File: config.mk
export PLATFORM = asap7
export DESIGN_NAME = comparator_seq_ctrl
export DESIGN_NICKNAME = d
export VERILOG_FILES = /design/src/rtl/comparator_seq_ctrl.sv
export SDC_FILE = /design/constraint.sdc
export NUM_CORES = 1
export LEC_CHECK = 0
export BUFFER_PORTS_ARGS = -buffer_cell BUFx2_ASAP7_75t_R
export CORE_MARGIN = 2.5
export CORE_UTILIZATION = 55
export CORNER = TC
export CTS_CLUSTER_DIAMETER = 50
export CTS_CLUSTER_SIZE = 16
export DETAILED_ROUTE_END_ITERATION = 8
export PLACE_DENSITY = 0.86
export REMOVE_ABC_BUFFERS = 1
export SLEW_MARGIN = 20
export SYNTH_ARGS = -nofsm -noshare
export SYNTH_HDL_FRONTEND = slang
export SYNTH_SLANG_ARGS = --single-unit
File: constraint.sdc
# times in ps, capacitances in fF
create_clock -name clk -period 320 [get_ports clk]
set_input_delay 32 -clock clk [delete_from_list [all_inputs] [get_ports clk]]
set_output_delay 32 -clock clk [all_outputs]
set_load 1 [all_outputs]
File: src/rtl/comparator_seq_ctrl.sv
// Sequential magnitude comparator controller: walks two SLICES*3-bit operands LSB-slice first
// through an external 3-bit cascadable comparator and reports lt/eq/gt plus a sticky error.
module comparator_seq_ctrl #(
    parameter int SLICES = 4
) (
    input  logic                  clk,
    input  logic                  rst,
    input  logic                  start,
    input  logic [3*SLICES-1:0]   a_in,
    input  logic [3*SLICES-1:0]   b_in,
    output logic [2:0]            sl_a,
    output logic [2:0]            sl_b,
    output logic                  sl_l,
    output logic                  sl_e,
    output logic                  sl_g,
    input  logic                  sl_lt,
    input  logic                  sl_eq,
    input  logic                  sl_gt,
    output logic                  busy,
    output logic                  done,
    output logic                  lt,
    output logic                  eq,
    output logic                  gt,
    output logic                  err
);

    localparam int W     = 3 * SLICES;
    localparam int IDX_W = (SLICES > 1) ? $clog2(SLICES) : 1;
    localparam logic [IDX_W-1:0] LAST_IDX = IDX_W'(SLICES - 1);

    typedef enum logic [1:0] {
        IDLE,
        RUN,
        FIN
    } state_t;

    state_t           state_reg;
    logic [IDX_W-1:0] idx_reg;
    logic [W-1:0]     a_reg;
    logic [W-1:0]     b_reg;
    logic [2:0]       casc_reg;
    logic [2:0]       res_reg;
    logic             busy_reg;
    logic             done_reg;
    logic             err_reg;

    logic [2:0]       a_slice [SLICES];
    logic [2:0]       b_slice [SLICES];
    logic [2:0]       slice_res;
    logic             last_slice;

    generate
        for (genvar gi = 0; gi < SLICES; gi++) begin : g_slice
            assign a_slice[gi] = a_reg[3*gi +: 3];
            assign b_slice[gi] = b_reg[3*gi +: 3];
        end
    endgenerate

    assign slice_res  = {sl_lt, sl_eq, sl_gt};
    assign last_slice = (idx_reg == LAST_IDX);

    always_ff @(posedge clk or posedge rst) begin
        if (rst) begin
            state_reg <= IDLE;
            idx_reg   <= '0;
            a_reg     <= '0;
            b_reg     <= '0;
            casc_reg  <= 3'b010;
            res_reg   <= 3'b000;
            busy_reg  <= 1'b0;
            done_reg  <= 1'b0;
            err_reg   <= 1'b0;
        end else begin
            done_reg <= 1'b0;
            case (state_reg)
                IDLE: begin
                    if (start) begin
                        a_reg     <= a_in;
                        b_reg     <= b_in;
                        idx_reg   <= '0;
                        casc_reg  <= 3'b010;
                        res_reg   <= 3'b000;
                        err_reg   <= 1'b0;
                        busy_reg  <= 1'b1;
                        state_reg <= RUN;
                    end
                end
                RUN: begin
                    // A malformed slice result aborts the walk; the partial answer is meaningless.
                    if (!$onehot(slice_res)) begin
                        err_reg   <= 1'b1;
                        res_reg   <= 3'b000;
                        done_reg  <= 1'b1;
                        state_reg <= FIN;
                    end else if (last_slice) begin
                        res_reg   <= slice_res;
                        done_reg  <= 1'b1;
                        state_reg <= FIN;
                    end else begin
                        casc_reg <= slice_res;
                        idx_reg  <= idx_reg + 1'b1;
                    end
                end
                FIN: begin
                    busy_reg  <= 1'b0;
                    casc_reg  <= 3'b010;
                    state_reg <= IDLE;
                end
                default: state_reg <= IDLE;
            endcase
        end
    end

    // Slices are only presented while walking; otherwise the comparator sees a neutral input.
    assign sl_a = (state_reg == RUN) ? a_slice[idx_reg] : 3'b000;
    assign sl_b = (state_reg == RUN) ? b_slice[idx_reg] : 3'b000;
    assign sl_l = (state_reg == RUN) ? casc_reg[2] : 1'b0;
    assign sl_e = (state_reg == RUN) ? casc_reg[1] : 1'b1;
    assign sl_g = (state_reg == RUN) ? casc_reg[0] : 1'b0;

    assign busy = busy_reg;
    assign done = done_reg;
    assign lt   = res_reg[2];
    assign eq   = res_reg[1];
    assign gt   = res_reg[0];
    assign err  = err_reg;

endmodule

==> results.yml, run 1 <==
run_status:
  outcome: "finished, final reports clean"
final_layout:
  final_common_cell: "BUFx2"
  final_cell_mix: "64 x BUFx2, 37 x DFFASRHQNx1, 37 x TIEHIx1"
  stdcell_count: 354
  fin_nets: 332
  syn_to_final_growth_pct: 25.60
  num-fill-cells: 276
  design_area_um2: 36.84
  drive_gt1_frac: 0.4834
  n_antenna_cell: 0
  finish.utilization: 0.7253
routing:
  m4_length_um: 87
  ant_nets: 0
  wl_m2_um: 199
  via_per_inst: 6.023
  wl_m3_um: 255
  vias: 2132
  drtIter0Drc: 53
  drcViolationCount: 0
  wl_um: 589
  first_pass_iters: 4
  wl_per_cell_um: 1.664
floorplan:
  core.rowCount: 26
  start_util: 0.5775
  die_w_um: 12.30
  die_h_um: 12.30
  core_um2: 50.80
  io_pins: 45
  dieArea_um2: 151.4
placed_design:
  pre_cts_slack_ps: 34.73
  post_dp_cell_area_um2: 34.66
  port_buffers: 44
  place_hpwl_um: 436.3
  gp_congestion: 0.5557
  place_inst: 329
setup_path:
  required_ps: 288
  worstSetupStartpointType: "register"
  cp_data_arrival_time_ps: 263
  path_max_fanout: 29
  crit_path_cell_trace: "BUFx3 > NAND2x1 > OA211x2 > OA21x2 > BUFx2"
  path_class: "register to output port"
  path_delay_family: "buffers and inverters"
  cpPeakStageDelay_ps: 60
  path_buf_inv: 2
  end_kind: "output port"
  cp_slowest_cell: "DFFASRHQNx1"
logic_synthesis:
  synth_area_per_cell_um2: 0.1438
  synth_warnings: 1
  synth_seq_cells: 37
  synth_cell_types: 31
  ys_seq_area_frac: 0.4781
  synth_cells: 204
  syn_area_um2: 29.34
clocking:
  cts_tree: "done"
  clk_latency_ps: 52
  clk_pin_slew_worst_paths_ps: 33
  clock_path_buffers: 2
  numCtsBuffers: 5
  htreeDepth: 2
  ctsRootBufferMaster: "BUFx2"
  cts.sinks: 37
min_path:
  min_path_type: "input pin to register"
grt:
  track_usage: 0.04890
  grt_remaining_overflow: 0
  grt_max_degree: 39
  grt_pass1_wl_um: 953
  grt_pass1_vias: 1988
sta:
  min_period_over_period: 0.9233
  rsz0062_at_grt: "no"
  finalSetupTns_ps: 0
  clock_skew_ps: 4.025
  setup_violations: 0
  slew_violations: 0
  fmax_ghz: 3.385
  setup_slack_ps: 24.54
  final-hold-violation-count: 0
  maxSlewHeadroom: 0.5330
  fin_crit_ps: 295.5
  worstMarginPinSlew_ps: 149.4
power_and_ir_drop:
  peakVddDrop_v: 0.005579
  cellPowerDensity_nw_per_um2: 19390
  power.leakage_nw: 25.28
job:
  drv_cap: 0
## timing repair
action | 4_1_cts | 5_1_grt
resized for setup | 0 | 0
setup buffers | 0 | 2
endpoints found under the hold margin | 16 | 0
setup endpoints to repair | 0 | 6
hold buffers | 15 | 0
## logic make-up after synthesis
group                      after synthesis  share of synthesized area
DFF                                     37                     0.4781
adders and majority gates                1                   0.006958
and+or+nand+nor                         55                     0.1685
AOI/OAI and AO/OA                       64                     0.2420
other                                    1                   0.001491
buffers and inverters                   46                     0.1029
## worst register-to-register path: stages, from the launching register on
cell and delay, ps:
DFFASRHQNx1 68, INVx2 27, OR3x1 38, BUFx6f 33, INVx2 42, OA21x2 31
## final cells by class
type | instances | area [um2] | share of cell area
Sequential cell | 37 | 14.03 | 0.3807
Multi-Input combinational cell | 120 | 12.25 | 0.3324
Timing Repair Buffer | 66 | 4.972 | 0.1349
Tie cell | 37 | 1.618 | 0.04393
Inverter | 34 | 1.545 | 0.04195
Tap cell | 52 | 1.516 | 0.04116
Clock buffer | 8 | 0.9185 | 0.02493
## metal layers
metal	GRT usage	vias up	part of all wire
M2	0.09843	1132	0.34
M7	0	-	0
M1	-	825	-
M4	0.03282	35	0.15
M5	0.02459	0	0.080
M6	0	0	0
M3	0.08614	140	0.43
## report_power, final
group	switching (mW)	total, mW	leakage, nW	internal (mW)
Combinational	0.172	0.363	17.5	0.191
Clock	0.0442	0.0940	1.13	0.0498
Sequential	0.0348	0.257	6.64	0.222
Total	0.251	0.714	25.3	0.463
## cell usage after synthesis
cell	instances	area (um2)
AND3x1	4	0.3499
BUFx8	1	0.1750
AND4x2	1	0.1166
OR4x1	2	0.2041
BUFx3	3	0.2624
INVx1	31	1.356
NAND3x1	1	0.1604
FAx1	1	0.2041
INVx3	1	0.07290
OAI21x1	2	0.2333
BUFx2	3	0.2187
AO22x2	2	0.2916
NAND2x1	25	2.187
AND2x2	5	0.4374
BUFx12f	1	0.2624
AO32x1	1	0.1166
OR2x2	11	0.9623
AO22x1	1	0.1312
OA211x2	14	1.633
OA21x2	35	3.572
NOR2x1	2	0.1750
INVx2	2	0.1166
AO221x1	2	0.2916
AOI211x1	2	0.3499
DFFASRHQNx1	37	14.03
TIEHIx1	1	0.04374
OR3x1	4	0.3499
BUFx4f	1	0.1166
AO32x2	1	0.1312
AO21x1	4	0.3499
BUFx6f	3	0.4374
## path summary, 6_finish.rpt
| check | start | end | slack [ps] | depth (start not counted) |
|---|---|---|---|---|
| worst max-delay path | idx_reg[0] | sl_a[2] | 25 | 5 |
| worst max register to register | state_reg[0] | b_reg[10] | 66 | 5 |
| min in group asynchronous | rst | idx_reg[0] | 9 | 2 |
| worst min register to register | res_reg[2] | res_reg[2] | 67 | 2 |
| max in group asynchronous | rst | a_reg[2] | 214 | 3 |
| worst min-delay path | start | idx_reg[1] | 9 | 3 |
## through the flow
step	hold slack, ps	power, mW
final	8.548	0.7143
after global routing	5.221	0.7435
after CTS	7.909	0.7131
after detailed placement	57.06	0.6187
after global placement	56.80	0.6151
after floorplan	39.90	0.5459
Note: power is estimated with default switching activity, not from simulation.
==> run 2, diff against run 1 <==
- REMOVE_ABC_BUFFERS: 1 -> not set
==> run 2 against run 1 <==
Effect of this change: clock skew increased by 1.5 ps; sequential share of layout area increased by 0.32 points; critical path type unchanged; fmax decreased by 2.0%; largest power group unchanged; critical endpoint unchanged; utilization decreased by 0.60 points; sequential power increased by 2%; routed wire length decreased by 1.4%; clock power decreased by 6.0%; worst hold slack improved by 1.8 ps.
==> results.yml, run 2 (synthesis results as in run 1) <==
placed_design:
  post_dp_cell_area_um2: 34.60
  port_buffers: 44
  place_hpwl_um: 456.8
  gp_congestion: 0.5496
grt:
  grt_pass1_vias: 1912
  grt_pass1_wl_um: 939
  m2_usage: 0.1004
  track_usage: 0.04790
  m4_usage: 0.02197
  grt_busiest_layer: "M2"
  m3_usage: 0.08594
  grt_remaining_overflow: 0
  grt_max_degree: 34
setup_path:
  path_buf_inv: 2
  path_max_fanout: 11
  path_delay_family: "flip-flops"
  worstSetupStartpointType: "register"
  crit_path_cell_trace: "INVx1 > OA211x2 > OA21x2 > BUFx2"
  reg2regPathDepth: 5
  end_kind: "output port"
  required_ps: 288
  ff2ff_setup_slack_ps: 39
  cp_slowest_cell: "DFFASRHQNx1"
  r2r-end: "a_reg[3]"
  path_class: "register to output port"
  rr_startpoint: "state_reg[0]"
  crit_cells: 4
  cp_data_arrival_time_ps: 269
  cpPeakStageDelay_ps: 92
power_and_ir_drop:
  p_int_mw: 0.4533
  p_switching_mw: 0.2502
  power.leakage_nw: 24.81
  combPwrFrac: 0.504
  clkPwrFrac: 0.126
  peakVddDrop_v: 0.004631
  cellPowerDensity_nw_per_um2: 19260
  switching_share: 0.3556
  seqPwrFrac: 0.370
final_layout:
  final_common_cell: "BUFx2"
  drive_gt1_frac: 0.4800
  fin_nets: 330
  design_area_um2: 36.54
  final_cell_mix: "65 x BUFx2, 37 x DFFASRHQNx1, 37 x TIEHIx1"
  n_antenna_cell: 0
  syn_to_final_growth_pct: 24.55
clocking:
  clk_latency_ps: 53
  clock_path_buffers: 2
  ctsRootBufferMaster: "BUFx2"
  cts-resized-gates: 0
  htreeDepth: 2
  numCtsBuffers: 5
  clk_pin_slew_worst_paths_ps: 32
  cts_tree: "done"
  cts.sinks: 37
routing:
  wl_um: 581
  wl_m2_um: 207
  wl_per_cell_um: 1.651
  m4_length_um: 65
  ant_nets: 0
  wl_m3_um: 258
  drcViolationCount: 0
  vias: 2114
  first_pass_iters: 3
  drtIter0Drc: 84
  via_per_inst: 6.006
floorplan:
  dieArea_um2: 151.4
  core_um2: 50.80
  start_util: 0.5775
  die_h_um: 12.30
  die_w_um: 12.30
  core.rowCount: 26
  io_pins: 45
sta:
  clock_skew_ps: 5.574
  fin_crit_ps: 301.4
  maxSlewHeadroom: 0.5318
  min_period_over_period: 0.9419
  worstMarginPinSlew_ps: 149.8
  final-hold-violation-count: 0
  fmax_ghz: 3.318
  slew_violations: 0
  setup_violations: 0
  rsz0062_at_grt: "no"
  finalSetupTns_ps: 0
min_path:
  min_path_type: "input pin to register"
  hp-start: "start"
  holdPathStages: 3
  worstHoldEndpoint: "idx_reg[1]"
run_status:
  outcome: "finished, final reports clean"
job:
  drv_cap: 0
run 2: cell types whose count changed in the layout (fill, tap and decap cells not counted), sizes merged:
cell / previous run / this run
BUF: 74 / 72
run 2: how the worst max path moves through the flow:
stage / startpoint / end
2_1_floorplan: sl_lt / casc_reg[1]
3_3_place_gp: sl_lt / casc_reg[1]
3_5_place_dp: sl_eq / casc_reg[1]
4_1_cts: idx_reg[1] / sl_a[2]
5_1_grt: idx_reg[1] / sl_a[2]
6_report: idx_reg[1] / sl_a[2]
run 2: final cells by class:
class / instances / area, um2
fill: 274 / 14.26
sequential: 37 / 14.03
multi-input combinational: 120 / 12.25
timing repair buffer: 64 / 4.739
tie: 37 / 1.618
inverter: 34 / 1.545
tap: 52 / 1.516
clock buffer: 8 / 0.8456
run 2: worst min-delay path, stage by stage:
cell and delay, ps:
BUFx2 19, AO21x1 21, OAI21x1 8
run 2: layer usage:
layer	vias to the layer above	share of wire
M7	-	0
M6	0	0
M5	0	0.083
M4	39	0.11
M3	129	0.44
M2	1125	0.36
M1	821	-
run 2: repair_timing:
item | in CTS | in global routing
hold buffers | 15 | 0
endpoints found under the hold margin | 16 | 0
setup buffers | 0 | 0
setup endpoints to repair | 0 | 0
run 2: power by group through the flow:
stage / Combinational [mW] / Sequential, mW / Clock (mW)
final: 0.355 / 0.261 / 0.0884
after detailed placement: 0.351 / 0.265 / 0
after CTS: 0.355 / 0.261 / 0.0892
after global placement: 0.349 / 0.264 / 0
after global routing: 0.373 / 0.264 / 0.0933
after floorplan: 0.323 / 0.259 / 0
run 2: stage by stage:
stage / hold WS [ps] / power, mW / setup slack, ps / util / std cells
finish: 10.39 / 0.7035 / 18.60 / 0.7193 / 352
global route: 7.014 / 0.7308 / 6.339 / 0.7193 / 352
CTS: 8.389 / 0.7051 / 18.89 / 0.7193 / 352
detailed placement: 58.26 / 0.6167 / 35.55 / 0.6811 / 329
global placement: 58.77 / 0.6131 / 39.54 / 0.6811 / 329
floorplan: 39.90 / 0.5829 / 68.50 / - / 240
==> run 3, diff against run 2 <==
--- a/config.mk
+++ b/config.mk
@@ -8,10 +8,10 @@
 export BUFFER_PORTS_ARGS = -buffer_cell BUFx2_ASAP7_75t_R
 export CORE_MARGIN = 2.5
-export CORE_UTILIZATION = 55
+export CORE_UTILIZATION = 56
 export CORNER = TC
 export CTS_CLUSTER_DIAMETER = 50
 export CTS_CLUSTER_SIZE = 16
 export DETAILED_ROUTE_END_ITERATION = 8
-export PLACE_DENSITY = 0.86
+export PLACE_DENSITY = 0.87
 export SLEW_MARGIN = 20
 export SYNTH_ARGS = -nofsm -noshare
==> constraint.sdc (replaced) <==
# times in ps, capacitances in fF
create_clock -name clk -period 320 [get_ports clk]
set_input_delay 96 -clock clk [delete_from_list [all_inputs] [get_ports clk]]
set_output_delay 96 -clock clk [all_outputs]
set_load 1 [all_outputs]
==> run 3 against run 2 <==
Effect of this change: the run now ends with setup timing unresolved; utilization shrank 0.067 points; worst hold slack gained 46 ps; final area shrank 0.84%; non-clock buffer count shrank 8; setup slack lost 43 ps; fmax shrank 12%; global-route usage grew 0.095 points; critical endpoint is now sl_a[1]; largest cell class unchanged.
==> results.yml, run 3 (synthesis results as in run 1) <==
routing:
  drcViolationCount: 0
  drtIter0Drc: 49
  via_per_inst: 5.994
  first_pass_iters: 3
  vias: 2062
  ant_nets: 0
  wl_per_cell_um: 1.759
  wl_um: 605
final_layout:
  fin_nets: 322
  finish.utilization: 0.7186
  final_cell_mix: "50 x BUFx2, 37 x DFFASRHQNx1, 37 x TIEHIx1"
  final_common_cell: "BUFx2"
  num-fill-cells: 287
  design_area_um2: 36.23
  stdcell_count: 344
  drive_gt1_frac: 0.4658
  syn_to_final_growth_pct: 23.51
  n_antenna_cell: 0
setup_path:
  critPathCapture: "sl_a[1]"
  ff2ff_setup_slack_ps: 66
  cpPeakStageDelay_ps: 65
  r2r-end: "a_reg[11]"
  worstSetupStartpointType: "register"
  timing.critical_path.from: "idx_reg[0]"
  path_buf_inv: 2
  rr_startpoint: "state_reg[1]"
  required_ps: 224
  path_max_fanout: 29
  path_delay_family: "flip-flops"
  crit_cells: 5
  reg2regPathDepth: 5
  cp_data_arrival_time_ps: 248
  crit_path_cell_trace: "BUFx10 > NAND2x1 > OA211x2 > OA21x2 > BUFx2"
  cp_slowest_cell: "DFFASRHQNx1"
  end_kind: "output port"
  path_class: "register to output port"
grt:
  grt_remaining_overflow: 0
  grt_pass1_wl_um: 947
  grt_max_degree: 30
  grt_pass1_vias: 1918
  track_usage: 0.04884
sta:
  hold_ws_ps: 56.84
  slew_violations: 0
  fin_crit_ps: 344.4
  min_period_over_period: 1.076
  setup_violations: 6
  maxSlewHeadroom: 0.6726
  rsz0062_at_grt: "yes"
  setup_slack_ps: -24.40
  final-hold-violation-count: 0
  worstMarginPinSlew_ps: 104.8
  clock_skew_ps: 5.511
  fmax_ghz: 2.904
power_and_ir_drop:
  power.leakage_nw: 25.00
  peakVddDrop_v: 0.004513
  cellPowerDensity_nw_per_um2: 19890
clocking:
  ctsRootBufferMaster: "BUFx2"
  hold_buffers: 0
  htreeDepth: 2
  numCtsBuffers: 5
  clock_path_buffers: 2
  cts.sinks: 37
  cts_tree: "done"
  clk_latency_ps: 53
  post-cts-setup-buffers: 0
  cts-resized-gates: 1
  clk_pin_slew_worst_paths_ps: 35
floorplan:
  start_util: 0.5818
  io_pins: 45
  dieArea_um2: 149.7
  core_um2: 50.42
  core.rowCount: 26
  die_w_um: 12.24
  die_h_um: 12.24
run_status:
  failed_checks: "setup timing"
  outcome: "complete, but fails checks"
placed_design:
  post_dp_cell_area_um2: 35.27
  port_buffers: 44
  place_hpwl_um: 485.8
  place_inst: 336
  gp_congestion: 0.5353
min_path:
  min_path_type: "input pin to register"
  hp-start: "a_in[5]"
job:
  drv_cap: 0
## run 3: cell count changes in the layout (fill, tap and decap cells not counted), sizes merged
cell  before  now
BUF       72   64
## run 3: metal layers
layer | track usage | part of all wire | wire length (um)
M5 | 0.02255 | 0.060 | 36
M4 | 0.01996 | 0.12 | 73
M6 | 0 | 0 | 0
M7 | 0 | 0 | 0
M2 | 0.1088 | 0.37 | 224
M3 | 0.08831 | 0.45 | 270
## run 3: cell type report
| cell class | count | area, um2 | area share |
|---|---|---|---|
| Clock buffer | 8 | 0.8456 | 0.02334 |
| Tap cell | 52 | 1.516 | 0.04185 |
| Sequential cell | 37 | 14.03 | 0.3871 |
| Tie cell | 37 | 1.618 | 0.04467 |
| Inverter | 34 | 1.545 | 0.04266 |
| Timing Repair Buffer | 56 | 4.432 | 0.1223 |
| Multi-Input combinational cell | 120 | 12.25 | 0.3380 |
## run 3: per-stage QoR
step,TNS (ps),worst slack (ps),power [mW]
2_1_floorplan,0,4.504,0.5829
3_3_place_gp,-33.08,-20.59,0.6255
3_5_place_dp,-68.25,-26.76,0.6303
4_1_cts,-129.1,-21.87,0.7186
5_1_grt,-177.6,-30.31,0.7451
6_report,-143.0,-24.40,0.7207
## run 3: how the worst min path moves through the flow
stage,to,cells past startpoint
5_1_grt,a_reg[5],2
2_1_floorplan,casc_reg[2],2
3_5_place_dp,res_reg[0],2
4_1_cts,a_reg[5],2
6_report,a_reg[5],2
3_3_place_gp,casc_reg[2],2
## run 3: report_power, final
| part | internal (mW) | total, mW | switching, mW | leakage [nW] |
|---|---|---|---|---|
| sequential | 0.222 | 0.260 | 0.0375 | 6.64 |
| clock | 0.0450 | 0.0888 | 0.0438 | 1.02 |
| combinational | 0.197 | 0.372 | 0.175 | 17.3 |
| total | 0.464 | 0.721 | 0.256 | 25.0 |
